[config.mk]
export PLATFORM = asap7
export DESIGN_NAME = trace_packet_arbiter_flat
export DESIGN_NICKNAME = d
export VERILOG_FILES = /design/src/rtl/trace_packet_arbiter_pkg.sv /design/src/rtl/trace_packet_arbiter_if.sv /design/src/rtl/trace_packet_arbiter_fifo.sv /design/src/rtl/trace_packet_arbiter.sv /design/src/flat_wrapper.sv
export SDC_FILE = /design/constraint.sdc
export NUM_CORES = 1
export LEC_CHECK = 0
export BUFFER_PORTS_ARGS = -buffer_cell BUFx2_ASAP7_75t_R
export CAP_MARGIN = 40
export CORE_ASPECT_RATIO = 1.2
export CORE_MARGIN = 1.5
export CORE_UTILIZATION = 60
export CORNER = WC
export CTS_BUF_LIST = BUFx16f_ASAP7_75t_R
export DETAILED_ROUTE_END_ITERATION = 10
export GPL_TIMING_DRIVEN = 0
export PLACE_DENSITY = 0.8
export SYNTH_ARGS = -nofsm -noshare
export SYNTH_HDL_FRONTEND = slang
export SYNTH_SLANG_ARGS = --single-unit
[constraint.sdc]
# times in ps, capacitances in fF
create_clock -name mclk -period 950 [get_ports mclk]
set_input_delay 142.5 -clock mclk [delete_from_list [all_inputs] [get_ports mclk]]
set_output_delay 142.5 -clock mclk [all_outputs]
set_load 10 [all_outputs]
[src/rtl/trace_packet_arbiter_pkg.sv]
// trace_pkt_defs: stream tags, config addresses and shared helpers for the trace packet arbiter.
package trace_pkt_defs;
  localparam logic [15:0] MARKER_TAG       = 16'hFFFF;
  localparam logic [15:0] ECHO_TAG         = 16'hFFFE;
  localparam logic [15:0] ADDR_OSC_RATE    = 16'h0000;
  localparam logic [15:0] ADDR_TRACE_FLAGS = 16'h0001;
  localparam logic [15:0] ADDR_ECHO        = 16'h0002;
  typedef enum logic [1:0] {GNT_NONE, GNT_TRACE, GNT_ECHO} grant_e;
  function automatic logic [15:0] sat_inc(input logic [15:0] v);
    return (v == 16'hFFFF) ? v : v + 16'd1;
  endfunction
endpackage

[src/rtl/trace_packet_arbiter_if.sv]
// trace_packet_arbiter_if: trace source, config bus and usb_comm packet signals of the arbiter.
interface trace_packet_arbiter_if #(parameter int DEPTH = 16);
  logic [31:0]              trace_data;
  logic                     trace_strobe;
  logic [15:0]              config_addr;
  logic [15:0]              config_data;
  logic                     config_strobe;
  logic                     out_ready;
  logic [31:0]              out_data;
  logic                     out_strobe;
  logic [$clog2(DEPTH):0]   fifo_level;
  logic [15:0]              drop_total;
  modport master (
    output trace_data, trace_strobe, config_addr, config_data, config_strobe, out_ready,
    input  out_data, out_strobe, fifo_level, drop_total
  );
  modport slave (
    input  trace_data, trace_strobe, config_addr, config_data, config_strobe, out_ready,
    output out_data, out_strobe, fifo_level, drop_total
  );
endinterface

[src/rtl/trace_packet_arbiter_fifo.sv]
// trace_fifo: synchronous DEPTH x 32 FIFO with registered full/empty and no write-through.
module trace_fifo #(
  parameter int DEPTH = 16
) (
  input  logic                   mclk,
  input  logic                   reset_n,
  input  logic                   push_i,
  input  logic                   pop_i,
  input  logic [31:0]            data_i,
  output logic [31:0]            data_o,
  output logic [$clog2(DEPTH):0] level_o,
  output logic                   full_o,
  output logic                   empty_o
);
  localparam int AW = $clog2(DEPTH);
  logic [31:0]   mem [DEPTH];
  logic [AW-1:0] wr_q, wr_d, rd_q, rd_d;
  logic [AW:0]   level_q, level_d;
  logic          full_q, full_d, empty_q, empty_d, wr_en, rd_en;
  always_comb begin
    wr_en   = push_i && !full_q;
    rd_en   = pop_i && !empty_q;
    wr_d    = wr_q + AW'(wr_en);
    rd_d    = rd_q + AW'(rd_en);
    level_d = level_q + (AW+1)'(wr_en) - (AW+1)'(rd_en);
    full_d  = level_d == (AW+1)'(DEPTH);
    empty_d = level_d == '0;
  end
  always_ff @(posedge mclk or negedge reset_n) begin
    if (!reset_n) begin
      wr_q    <= '0;
      rd_q    <= '0;
      level_q <= '0;
      full_q  <= 1'b0;
      empty_q <= 1'b1;
    end else begin
      wr_q    <= wr_d;
      rd_q    <= rd_d;
      level_q <= level_d;
      full_q  <= full_d;
      empty_q <= empty_d;
    end
  end
  // Storage needs no reset: pointers alone define what is valid.
  always_ff @(posedge mclk) begin
    if (wr_en) mem[wr_q] <= data_i;
  end
  assign data_o  = mem[rd_q];
  assign level_o = level_q;
  assign full_o  = full_q;
  assign empty_o = empty_q;
endmodule

[src/rtl/trace_packet_arbiter.sv]
// trace_packet_arbiter: merges buffered trace words, drop markers and host echoes onto the usb_comm packet path.
module trace_packet_arbiter
  import trace_pkt_defs::*;
#(
  parameter int          DEPTH      = 16,
  parameter int          MAX_STREAK = 8,
  parameter logic [15:0] ECHO_ADDR  = ADDR_ECHO
) (
  input logic                   mclk,
  input logic                   reset_n,
  trace_packet_arbiter_if.slave bus
);
  localparam int SW = $clog2(MAX_STREAK + 1);
  logic [31:0]            head, fifo_din, out_data_q, out_data_d;
  logic [$clog2(DEPTH):0] level;
  logic                   full, empty, push, pop, echo_req;
  logic                   out_strobe_q, out_strobe_d;
  logic                   drop_pending_q, drop_pending_d, echo_pending_q, echo_pending_d;
  logic [15:0]            drop_count_q, drop_count_d, drop_total_q, drop_total_d;
  logic [15:0]            echo_data_q, echo_data_d;
  logic [SW-1:0]          streak_q, streak_d;
  grant_e                 grant;
  trace_fifo #(.DEPTH(DEPTH)) u_fifo (
    .mclk    (mclk),
    .reset_n (reset_n),
    .push_i  (push),
    .pop_i   (pop),
    .data_i  (fifo_din),
    .data_o  (head),
    .level_o (level),
    .full_o  (full),
    .empty_o (empty)
  );
  // A pending marker takes the push slot first, so it lands exactly where the lost words were.
  always_comb begin
    push           = 1'b0;
    fifo_din       = bus.trace_data;
    drop_pending_d = drop_pending_q;
    drop_count_d   = drop_count_q;
    drop_total_d   = drop_total_q;
    if (drop_pending_q && !full) begin
      push           = 1'b1;
      fifo_din       = {MARKER_TAG, drop_count_q};
      drop_pending_d = bus.trace_strobe;
      drop_count_d   = {15'd0, bus.trace_strobe};
      drop_total_d   = bus.trace_strobe ? sat_inc(drop_total_q) : drop_total_q;
    end else if (bus.trace_strobe && full) begin
      drop_pending_d = 1'b1;
      drop_count_d   = sat_inc(drop_count_q);
      drop_total_d   = sat_inc(drop_total_q);
    end else begin
      push = bus.trace_strobe;
    end
  end
  always_comb begin
    echo_req       = bus.config_strobe && bus.config_addr == ECHO_ADDR;
    grant          = !bus.out_ready ? GNT_NONE :
                     (echo_pending_q && (empty || streak_q == SW'(MAX_STREAK))) ? GNT_ECHO :
                     !empty ? GNT_TRACE : GNT_NONE;
    pop            = grant == GNT_TRACE;
    streak_d       = !bus.out_ready ? streak_q :
                     !pop ? '0 :
                     streak_q == SW'(MAX_STREAK) ? streak_q : streak_q + SW'(1);
    echo_pending_d = echo_req || (echo_pending_q && grant != GNT_ECHO);
    echo_data_d    = echo_req ? bus.config_data : echo_data_q;
    out_data_d     = grant == GNT_ECHO ? {ECHO_TAG, echo_data_q} : pop ? head : out_data_q;
    out_strobe_d   = grant != GNT_NONE;
  end
  always_ff @(posedge mclk or negedge reset_n) begin
    if (!reset_n) begin
      out_data_q     <= '0;
      out_strobe_q   <= 1'b0;
      drop_pending_q <= 1'b0;
      drop_count_q   <= '0;
      drop_total_q   <= '0;
      echo_pending_q <= 1'b0;
      echo_data_q    <= '0;
      streak_q       <= '0;
    end else begin
      out_data_q     <= out_data_d;
      out_strobe_q   <= out_strobe_d;
      drop_pending_q <= drop_pending_d;
      drop_count_q   <= drop_count_d;
      drop_total_q   <= drop_total_d;
      echo_pending_q <= echo_pending_d;
      echo_data_q    <= echo_data_d;
      streak_q       <= streak_d;
    end
  end
  assign bus.out_data   = out_data_q;
  assign bus.out_strobe = out_strobe_q;
  assign bus.fifo_level = level;
  assign bus.drop_total = drop_total_q;
endmodule

[src/flat_wrapper.sv]
// flat-port wrapper written by rule: the top's interface ports become plain ports
module trace_packet_arbiter_flat import trace_pkt_defs::*;
#(
  parameter int          DEPTH      = 16,
  parameter int          MAX_STREAK = 8,
  parameter logic [15:0] ECHO_ADDR  = ADDR_ECHO
)
  (mclk, reset_n, bus_trace_data, bus_trace_strobe, bus_config_addr, bus_config_data, bus_config_strobe, bus_out_ready, bus_out_data, bus_out_strobe, bus_fifo_level, bus_drop_total);
  trace_packet_arbiter_if #(.DEPTH(DEPTH)) bus_i ();
  input logic mclk;
  input logic reset_n;
  input wire logic [$bits(bus_i.trace_data)-1:0] bus_trace_data;
  input wire logic [$bits(bus_i.trace_strobe)-1:0] bus_trace_strobe;
  input wire logic [$bits(bus_i.config_addr)-1:0] bus_config_addr;
  input wire logic [$bits(bus_i.config_data)-1:0] bus_config_data;
  input wire logic [$bits(bus_i.config_strobe)-1:0] bus_config_strobe;
  input wire logic [$bits(bus_i.out_ready)-1:0] bus_out_ready;
  output wire logic [$bits(bus_i.out_data)-1:0] bus_out_data;
  output wire logic [$bits(bus_i.out_strobe)-1:0] bus_out_strobe;
  output wire logic [$bits(bus_i.fifo_level)-1:0] bus_fifo_level;
  output wire logic [$bits(bus_i.drop_total)-1:0] bus_drop_total;
  assign bus_i.trace_data = bus_trace_data;
  assign bus_i.trace_strobe = bus_trace_strobe;
  assign bus_i.config_addr = bus_config_addr;
  assign bus_i.config_data = bus_config_data;
  assign bus_i.config_strobe = bus_config_strobe;
  assign bus_i.out_ready = bus_out_ready;
  assign bus_out_data = bus_i.out_data;
  assign bus_out_strobe = bus_i.out_strobe;
  assign bus_fifo_level = bus_i.fifo_level;
  assign bus_drop_total = bus_i.drop_total;
  trace_packet_arbiter #(.DEPTH(DEPTH), .MAX_STREAK(MAX_STREAK), .ECHO_ADDR(ECHO_ADDR)) u_core (.mclk(mclk), .reset_n(reset_n), .bus(bus_i));
endmodule
== Yosys cells after proc, flatten, opt, wreduce, memory -nomap -nowiden ==
Memories as Yosys holds them, arrays and structs flattened.
Index checks and enable logic that the tools add are counted.

* RAM bits: 512
* Output and inout port bits: 54
* Bits in registers: 102
* Logic and storage cells: 71
* Memories: 1
* Input bits: 69
* Memory bits (read-only): 0
* Latch bits: 0

* Bitwise operators: 0
* Add/subtract/negate cells: 7
* Shift operators: 0
* Div/mod/pow operators: 0
* Reductions and logical operators: 18
* $mul: 0
* Magnitude comparators: 0
* Muxes and demuxes: 21
* Equal/unequal tests: 11

{| class="wikitable"
|+ Memory list
! name !! depth !! bits a word !! read ports !! clocked after Yosys merged registers in !! wr ports !! line !! source
|-
| u_core.u_fifo.mem || 16 || 32 || 1 || 0 || 1 || trace_packet_arbiter_fifo.sv:16 || <nowiki>logic [31:0] mem [DEPTH];</nowiki>
|}

{| class="wikitable"
|+ Operators with widths
! cell !! number
|-
| 2-to-1 mux 16 bit || 7
|-
| 2-to-1 mux 32 bit || 3
|-
| adder 16 x 1 -> 16 bit (second input constant) || 2
|-
| == test 16 bit (second input constant) || 2
|-
| == test 16 x 2 -> 1 bit (second input constant) || 1
|-
| adder 4 x 1 -> 4 bit || 2
|-
| 2-to-1 mux 4 bit || 2
|-
| logical AND 1 bit || 7
|-
| 2-to-1 mux 1 bit || 7
|-
| inequality test 2 bit (second input constant) || 3
|-
| AND reduction 2 bit || 3
|-
| nonzero test 2 bit || 3
|-
| adder 5 x 1 -> 5 bit || 1
|-
| == test 5 bit (second input constant) || 1
|-
| logical NOT 5 bit || 1
|-
| subtractor 5 x 1 -> 5 bit || 1
|-
| adder 4 x 1 -> 4 bit (second input constant) || 1
|-
| == test 4 bit (second input constant) || 1
|-
| 2-to-1 mux 2 bit || 2
|-
| == test 2 x 1 -> 1 bit (second input constant) || 1
|-
| == test 2 bit (second input constant) || 1
|-
| logical NOT 1 bit || 2
|-
| logical OR 1 bit || 2
|-
| inequality test 2 x 1 -> 1 bit (second input constant) || 1
|}

== Depth between registers and ports, before layout ==
* Depth in word-level cells: 9
* Mapped depth: 13
* Mapped depth without buffers: 11

== Cells and area by module ==
From an unflattened synthesis, not the netlist that was laid out.

* Cell total of the unflattened synthesis: 3271
* Area total of the unflattened synthesis: 422.047 sq um

{| class="wikitable"
|+ By module, submodules not included
! module !! area each (sq um) !! seq. area each (sq um) !! instances !! cells an instance
|-
| trace_fifo || 353.740 || 154.985 || 1 || 2777
|-
| trace_packet_arbiter || 68.307 || 32.980 || 1 || 494
|}

== Worst setup path before layout ==
OpenSTA, ideal clock, no wires.

* Path kind: input to register
* From: in bus_trace_strobe
* To: reg u_core.u_fifo.empty_q (netlist: u_core.u_fifo.empty_o)
* Path slack: 231.0 ps
* Path buffers: 3
* Setup time: 36.2 ps
* Data required time: 913.8 ps
* Stages on the path: 13
* Data arrival time: 682.7 ps
* Path through: BUFx3 -> INVx1 -> AO21x1 -> BUFx3 -> AND3x1 -> BUFx2 -> OAI21x1 -> FAx1 -> XNOR2x2 -> XNOR2x2 -> NOR2x1 -> AND3x1 -> AND4x1

* Word-level cells in the longest chain between the ends: 7

{| class="wikitable"
|+ RTL lines
! item !! line !! source
|-
| from (decl) || flat_wrapper.sv:13 || <nowiki>input wire logic [$bits(bus_i.trace_strobe)-1:0] bus_trace_strobe;</nowiki>
|-
| logical AND 1 bit || trace_packet_arbiter.sv:47 || <nowiki>end else if (bus.trace_strobe && full) begin</nowiki>
|-
| 2-to-1 mux 1 bit * || trace_packet_arbiter.sv:47 ||
|-
| 2-to-1 mux 1 bit * || trace_packet_arbiter.sv:41 || <nowiki>if (drop_pending_q && !full) begin</nowiki>
|-
| logical AND 1 bit * || trace_packet_arbiter_fifo.sv:21 || <nowiki>wr_en = push_i && !full_q;</nowiki>
|-
| adder 5 x 1 -> 5 bit * || trace_packet_arbiter_fifo.sv:25 || <nowiki>level_d = level_q + (AW+1)'(wr_en) - (AW+1)'(rd_en);</nowiki>
|-
| subtractor 5 x 1 -> 5 bit * || trace_packet_arbiter_fifo.sv:25 ||
|-
| named net u_core.u_fifo.level_d[2] || trace_packet_arbiter_fifo.sv:18 || <nowiki>logic [AW:0] level_q, level_d;</nowiki>
|-
| logical NOT 5 bit * || trace_packet_arbiter_fifo.sv:27 || <nowiki>empty_d = level_d == '0;</nowiki>
|-
| named net u_core.u_fifo.empty_d || trace_packet_arbiter_fifo.sv:19 || <nowiki>logic full_q, full_d, empty_q, empty_d, wr_en, rd_en;</nowiki>
|-
| to (signal assigned) || trace_packet_arbiter_fifo.sv:41 || <nowiki>empty_q <= empty_d;</nowiki>
|-
| to (decl) || trace_packet_arbiter_fifo.sv:19 ||
|}

The timed path passes the listed nets; every way through them passes the cells marked *.
A chain may end at the register's enable or synchronous reset.

== Final worst setup path ==
* From: reg u_core.u_fifo.full_q (netlist: u_core.u_fifo.full_o)
* To: reg u_core.u_fifo.empty_q (netlist: u_core.u_fifo.empty_o)

* Word-level cells in the longest chain between the ends: 7
* Elaborated cells on any way between the ends: 9
* Those cells by class: 2 x add/sub; 2 x mux; 5 x reduce/logical

{| class="wikitable"
|+ RTL lines
! item !! line !! source
|-
| from (decl) || trace_packet_arbiter_fifo.sv:19 ||
|-
| from (signal assigned) || trace_packet_arbiter_fifo.sv:40 || <nowiki>full_q <= full_d;</nowiki>
|-
| logical AND 1 bit or logical NOT 1 bit (tied branches) || trace_packet_arbiter.sv:47, trace_packet_arbiter_fifo.sv:21, trace_packet_arbiter.sv:41 ||
|-
| 2-to-1 mux 1 bit or logical AND 1 bit (tied branches) || trace_packet_arbiter.sv:47, trace_packet_arbiter.sv:41 ||
|-
| 2-to-1 mux 1 bit || trace_packet_arbiter.sv:41 ||
|-
| logical AND 1 bit * || trace_packet_arbiter_fifo.sv:21 ||
|-
| adder 5 x 1 -> 5 bit * || trace_packet_arbiter_fifo.sv:25 ||
|-
| subtractor 5 x 1 -> 5 bit * || trace_packet_arbiter_fifo.sv:25 ||
|-
| named net u_core.u_fifo.level_d[2] || trace_packet_arbiter_fifo.sv:18 ||
|-
| logical NOT 5 bit * || trace_packet_arbiter_fifo.sv:27 ||
|-
| named net u_core.u_fifo.empty_d || trace_packet_arbiter_fifo.sv:19 ||
|}

Marks and branches as above.

==> impl_metrics.yaml <==
logic_synthesis:
  ys_types: 39
  yosysTopAreaCell: "DFFHQNx1"
  yosysWarnings: 1
  synth_cells: 3257
  synthFlopType: "DFFHQNx1"
  syn_area_sq_um: 427
  ys_seq_area_frac: 0.440
  synth-seq-cells: 614
  synth_top_area_frac: 0.350
  synthTopCellsByArea: "DFFHQNx1, NAND2x1, OA21x2, DFFASRHQNx1, OA211x2"
  syn_avg_cell_area_sq_um: 0.131
  async_flop_share: 0.166
timing:
  max_freq_mhz: 1380
  rsz0062_at_grt: "false"
  slew_violations: 0
  tightest_slew_ps: 200
  hold_violations: 0
  setup_tns_ps: 0
  maxSlewHeadroom: 0.376
  fin_crit_ps: 727
  setup_viol: 0
  skew_ps: 12.7
  min_period_over_period: 0.765
route:
  vias: 31200
  first_iter_violations: 840
  wl_m2_microns: 3560
  ant_nets: 0
  avgViaCountPerCell: 8.31
  post_drt_wl_per_cell_microns: 2.93
  firstDrtPassIters: 4
  wl_m4_microns: 1390
  remaining_drc_errors: 0
  wl_m3_microns: 5670
  route.final.wire_length_microns: 11000
cts:
  numCtsBuffers: 35
  hold_buffers: 0
  cts_setup_buffers: 0
  ctsLongestPathBuffers: 3
  root_buffer: "BUFx16f"
  cts.sinks: 614
  cts_resized: 0
  cts_tree: "built"
  clk_pin_slew_ps: 21
  cts_max_level: 2
  clock_latency_ps: 110
floorplan:
  dieArea_sq_um: 882
  io_pins: 123
  start_util: 0.608
  num_rows: 107
  die_h_microns: 32.2
  die_w_microns: 27.4
  core_area_sq_um: 702
critical_path:
  end_kind: "register"
  cp.required_ps: 1023
  slowest_delay_ps: 94
  path_class: "register to register"
  crit_buf_inv: 4
  crit_arrival_ps: 799
  crit_slowest_cell: "DFFASRHQNx1"
  rr_worst_depth: 13
  worstPathMaxFanout: 10
  worstPathCellList: "BUFx6f > INVx2 > AO21x1 > BUFx3 > AND3x1 > BUFx2 > OAI21x1 > FAx1 > XNOR2x2 > XNOR2x2 > NOR2x1 > AND3x1 > AND4x1"
  start_kind: "register"
  cp.depth: 13
  path_delay_family: "buffers and inverters"
worst_hold_path:
  holdCritPathClass: "input pin to async pin"
finish:
  final_util: 0.658
  final_cell_mix: "NAND2x1, OA21x2, DFFHQNx1"
  final_common_cell: "NAND2x1"
  fin_area_sq_um: 462
  syn_to_final_growth_pct: 8.07
  drive_gt1_frac: 0.372
  diodes: 0
  layout.nets: 3587
global_routing:
  grt_usage: 0.146
  grt_pass1_wl_microns: 16000
  grt_pass1_vias: 27800
  grt_start_max_net_pins: 43
  grt_overflow: 0
status:
  status: "finished, final reports clean"
place:
  gp_congestion: 0.619
  placed_area_sq_um: 447
  hpwlAfterDp_microns: 7970
  io_buffers: 120
pwr:
  powerDensity_nw_per_um2: 7400
  ir_drop_uv: 2730
  p_leak_nw: 4900
run:
  max_cap_violations: 0
synthesized netlist by cell type, drive strengths merged (3+ instances only):
cell	n
DFFHQN	512
BUF	275
AO33	31
OA31	15
INV	278
AND2	29
OR3	129
OAI21	25
OAI22	18
DFFASRHQN	102
AND4	7
AO211	3
NOR2	9
NAND2	860
OR5	10
OR4	23
AND3	69
AO21	63
AO31	3
OR2	9
XNOR2	21
AOI211	3
AOI21	4
OA21	543
OA211	205
logic make-up (layout without fill, tap and decap cells):
family,Yosys count,after routing,share of synthesized area
AOI/OAI and AO/OA,915,915,0.236
xor gates and xnor gates,22,22,0.00826
adders and majority gates,2,2,0.000785
buffers and inverters,553,738,0.0767
DFF,614,614,0.440
other,1,102,0.000102
and+or+nand+nor,1150,1150,0.238
metrics by stage:
stage / total power, mW / cells / setup slack (ps) / hold WS (ps)
6_report: 3.42 / 3757 / 223 / 37.0
2_1_floorplan: 2.71 / 3358 / 231 / 82.1
3_3_place_gp: 2.94 / 3692 / 196 / 84.7
5_1_grt: 3.50 / 3757 / 205 / 33.2
4_1_cts: 3.39 / 3757 / 227 / 32.8
3_5_place_dp: 2.96 / 3694 / 189 / 87.5
registers in the layout, summed over array words and instances (netlist names):
| register | cells |
|---|---|
| u_core.u_fifo.rd_q | 4 |
| u_core.streak_q | 4 |
| u_core.u_fifo.mem | 512 |
| u_core.drop_pending_q | 1 |
| u_core.u_fifo.wr_q | 4 |
| u_core.u_fifo.level_o | 5 |
| u_core.u_fifo.empty_o | 1 |
| u_core.u_fifo.full_o | 1 |
| u_core.bus.drop_total | 16 |
| u_core.bus.out_strobe | 1 |
| u_core.echo_pending_q | 1 |
| u_core.drop_count_q | 16 |
| u_core.echo_data_q | 16 |
| u_core.bus.out_data | 32 |
report_power, final:
group	internal, mW	switching, mW
combinational	0.833	0.771
sequential	1.14	0.234
clock	0.222	0.214
layout make-up:
type / instances / area (sq um)
Fill cell: 3502 / 240
Multi-Input combinational cell: 2089 / 206
Sequential cell: 614 / 188
Buffer: 275 / 20.6
Clock buffer: 38 / 12.2
Inverter: 278 / 12.2
Timing Repair Buffer: 122 / 9.55
Tap cell: 214 / 6.24
Tie cell: 102 / 4.46
Clock inverter: 25 / 2.08
worst register-to-register path: cells and delay by family, from the launching register on:
family	cells	stage delay (ps)
AO/OA/AOI/OAI	2	83
XOR/XNOR	2	119
adder cells (fa/ha/maj)	1	60
buffers and inverters	4	180
flip-flops	1	94
AND/OR/NAND/NOR	4	157
routing by layer:
| metal | up-vias | GRT usage | share of wire |
|---|---|---|---|
| M4 | 259 | 0.0309 | 0.13 |
| M6 | 0 | 0 | 0 |
| M5 | 0 | 0.0354 | 0.036 |
| M7 | - | 0 | 0 |
| M1 | 11200 | - | - |
| M2 | 17200 | 0.318 | 0.32 |
| M3 | 2503 | 0.319 | 0.51 |
path summary, 6_finish.rpt:
kind	slack, ps	end	startpoint
setup reg to reg	223	u_core.u_fifo.empty_o	u_core.u_fifo.full_o
setup / recovery	223	u_core.u_fifo.empty_o	u_core.u_fifo.full_o
min in group mclk	69	u_core.echo_data_q[1]	bus_config_data[1]
hold reg to reg	89	u_core.bus.drop_total[15]	u_core.bus.drop_total[15]
max in group asynchronous	794	u_core.u_fifo.empty_o	reset_n
hold / removal	37	u_core.bus.drop_total[8]	reset_n
No activity file was read; power rests on OpenSTA's default activity.
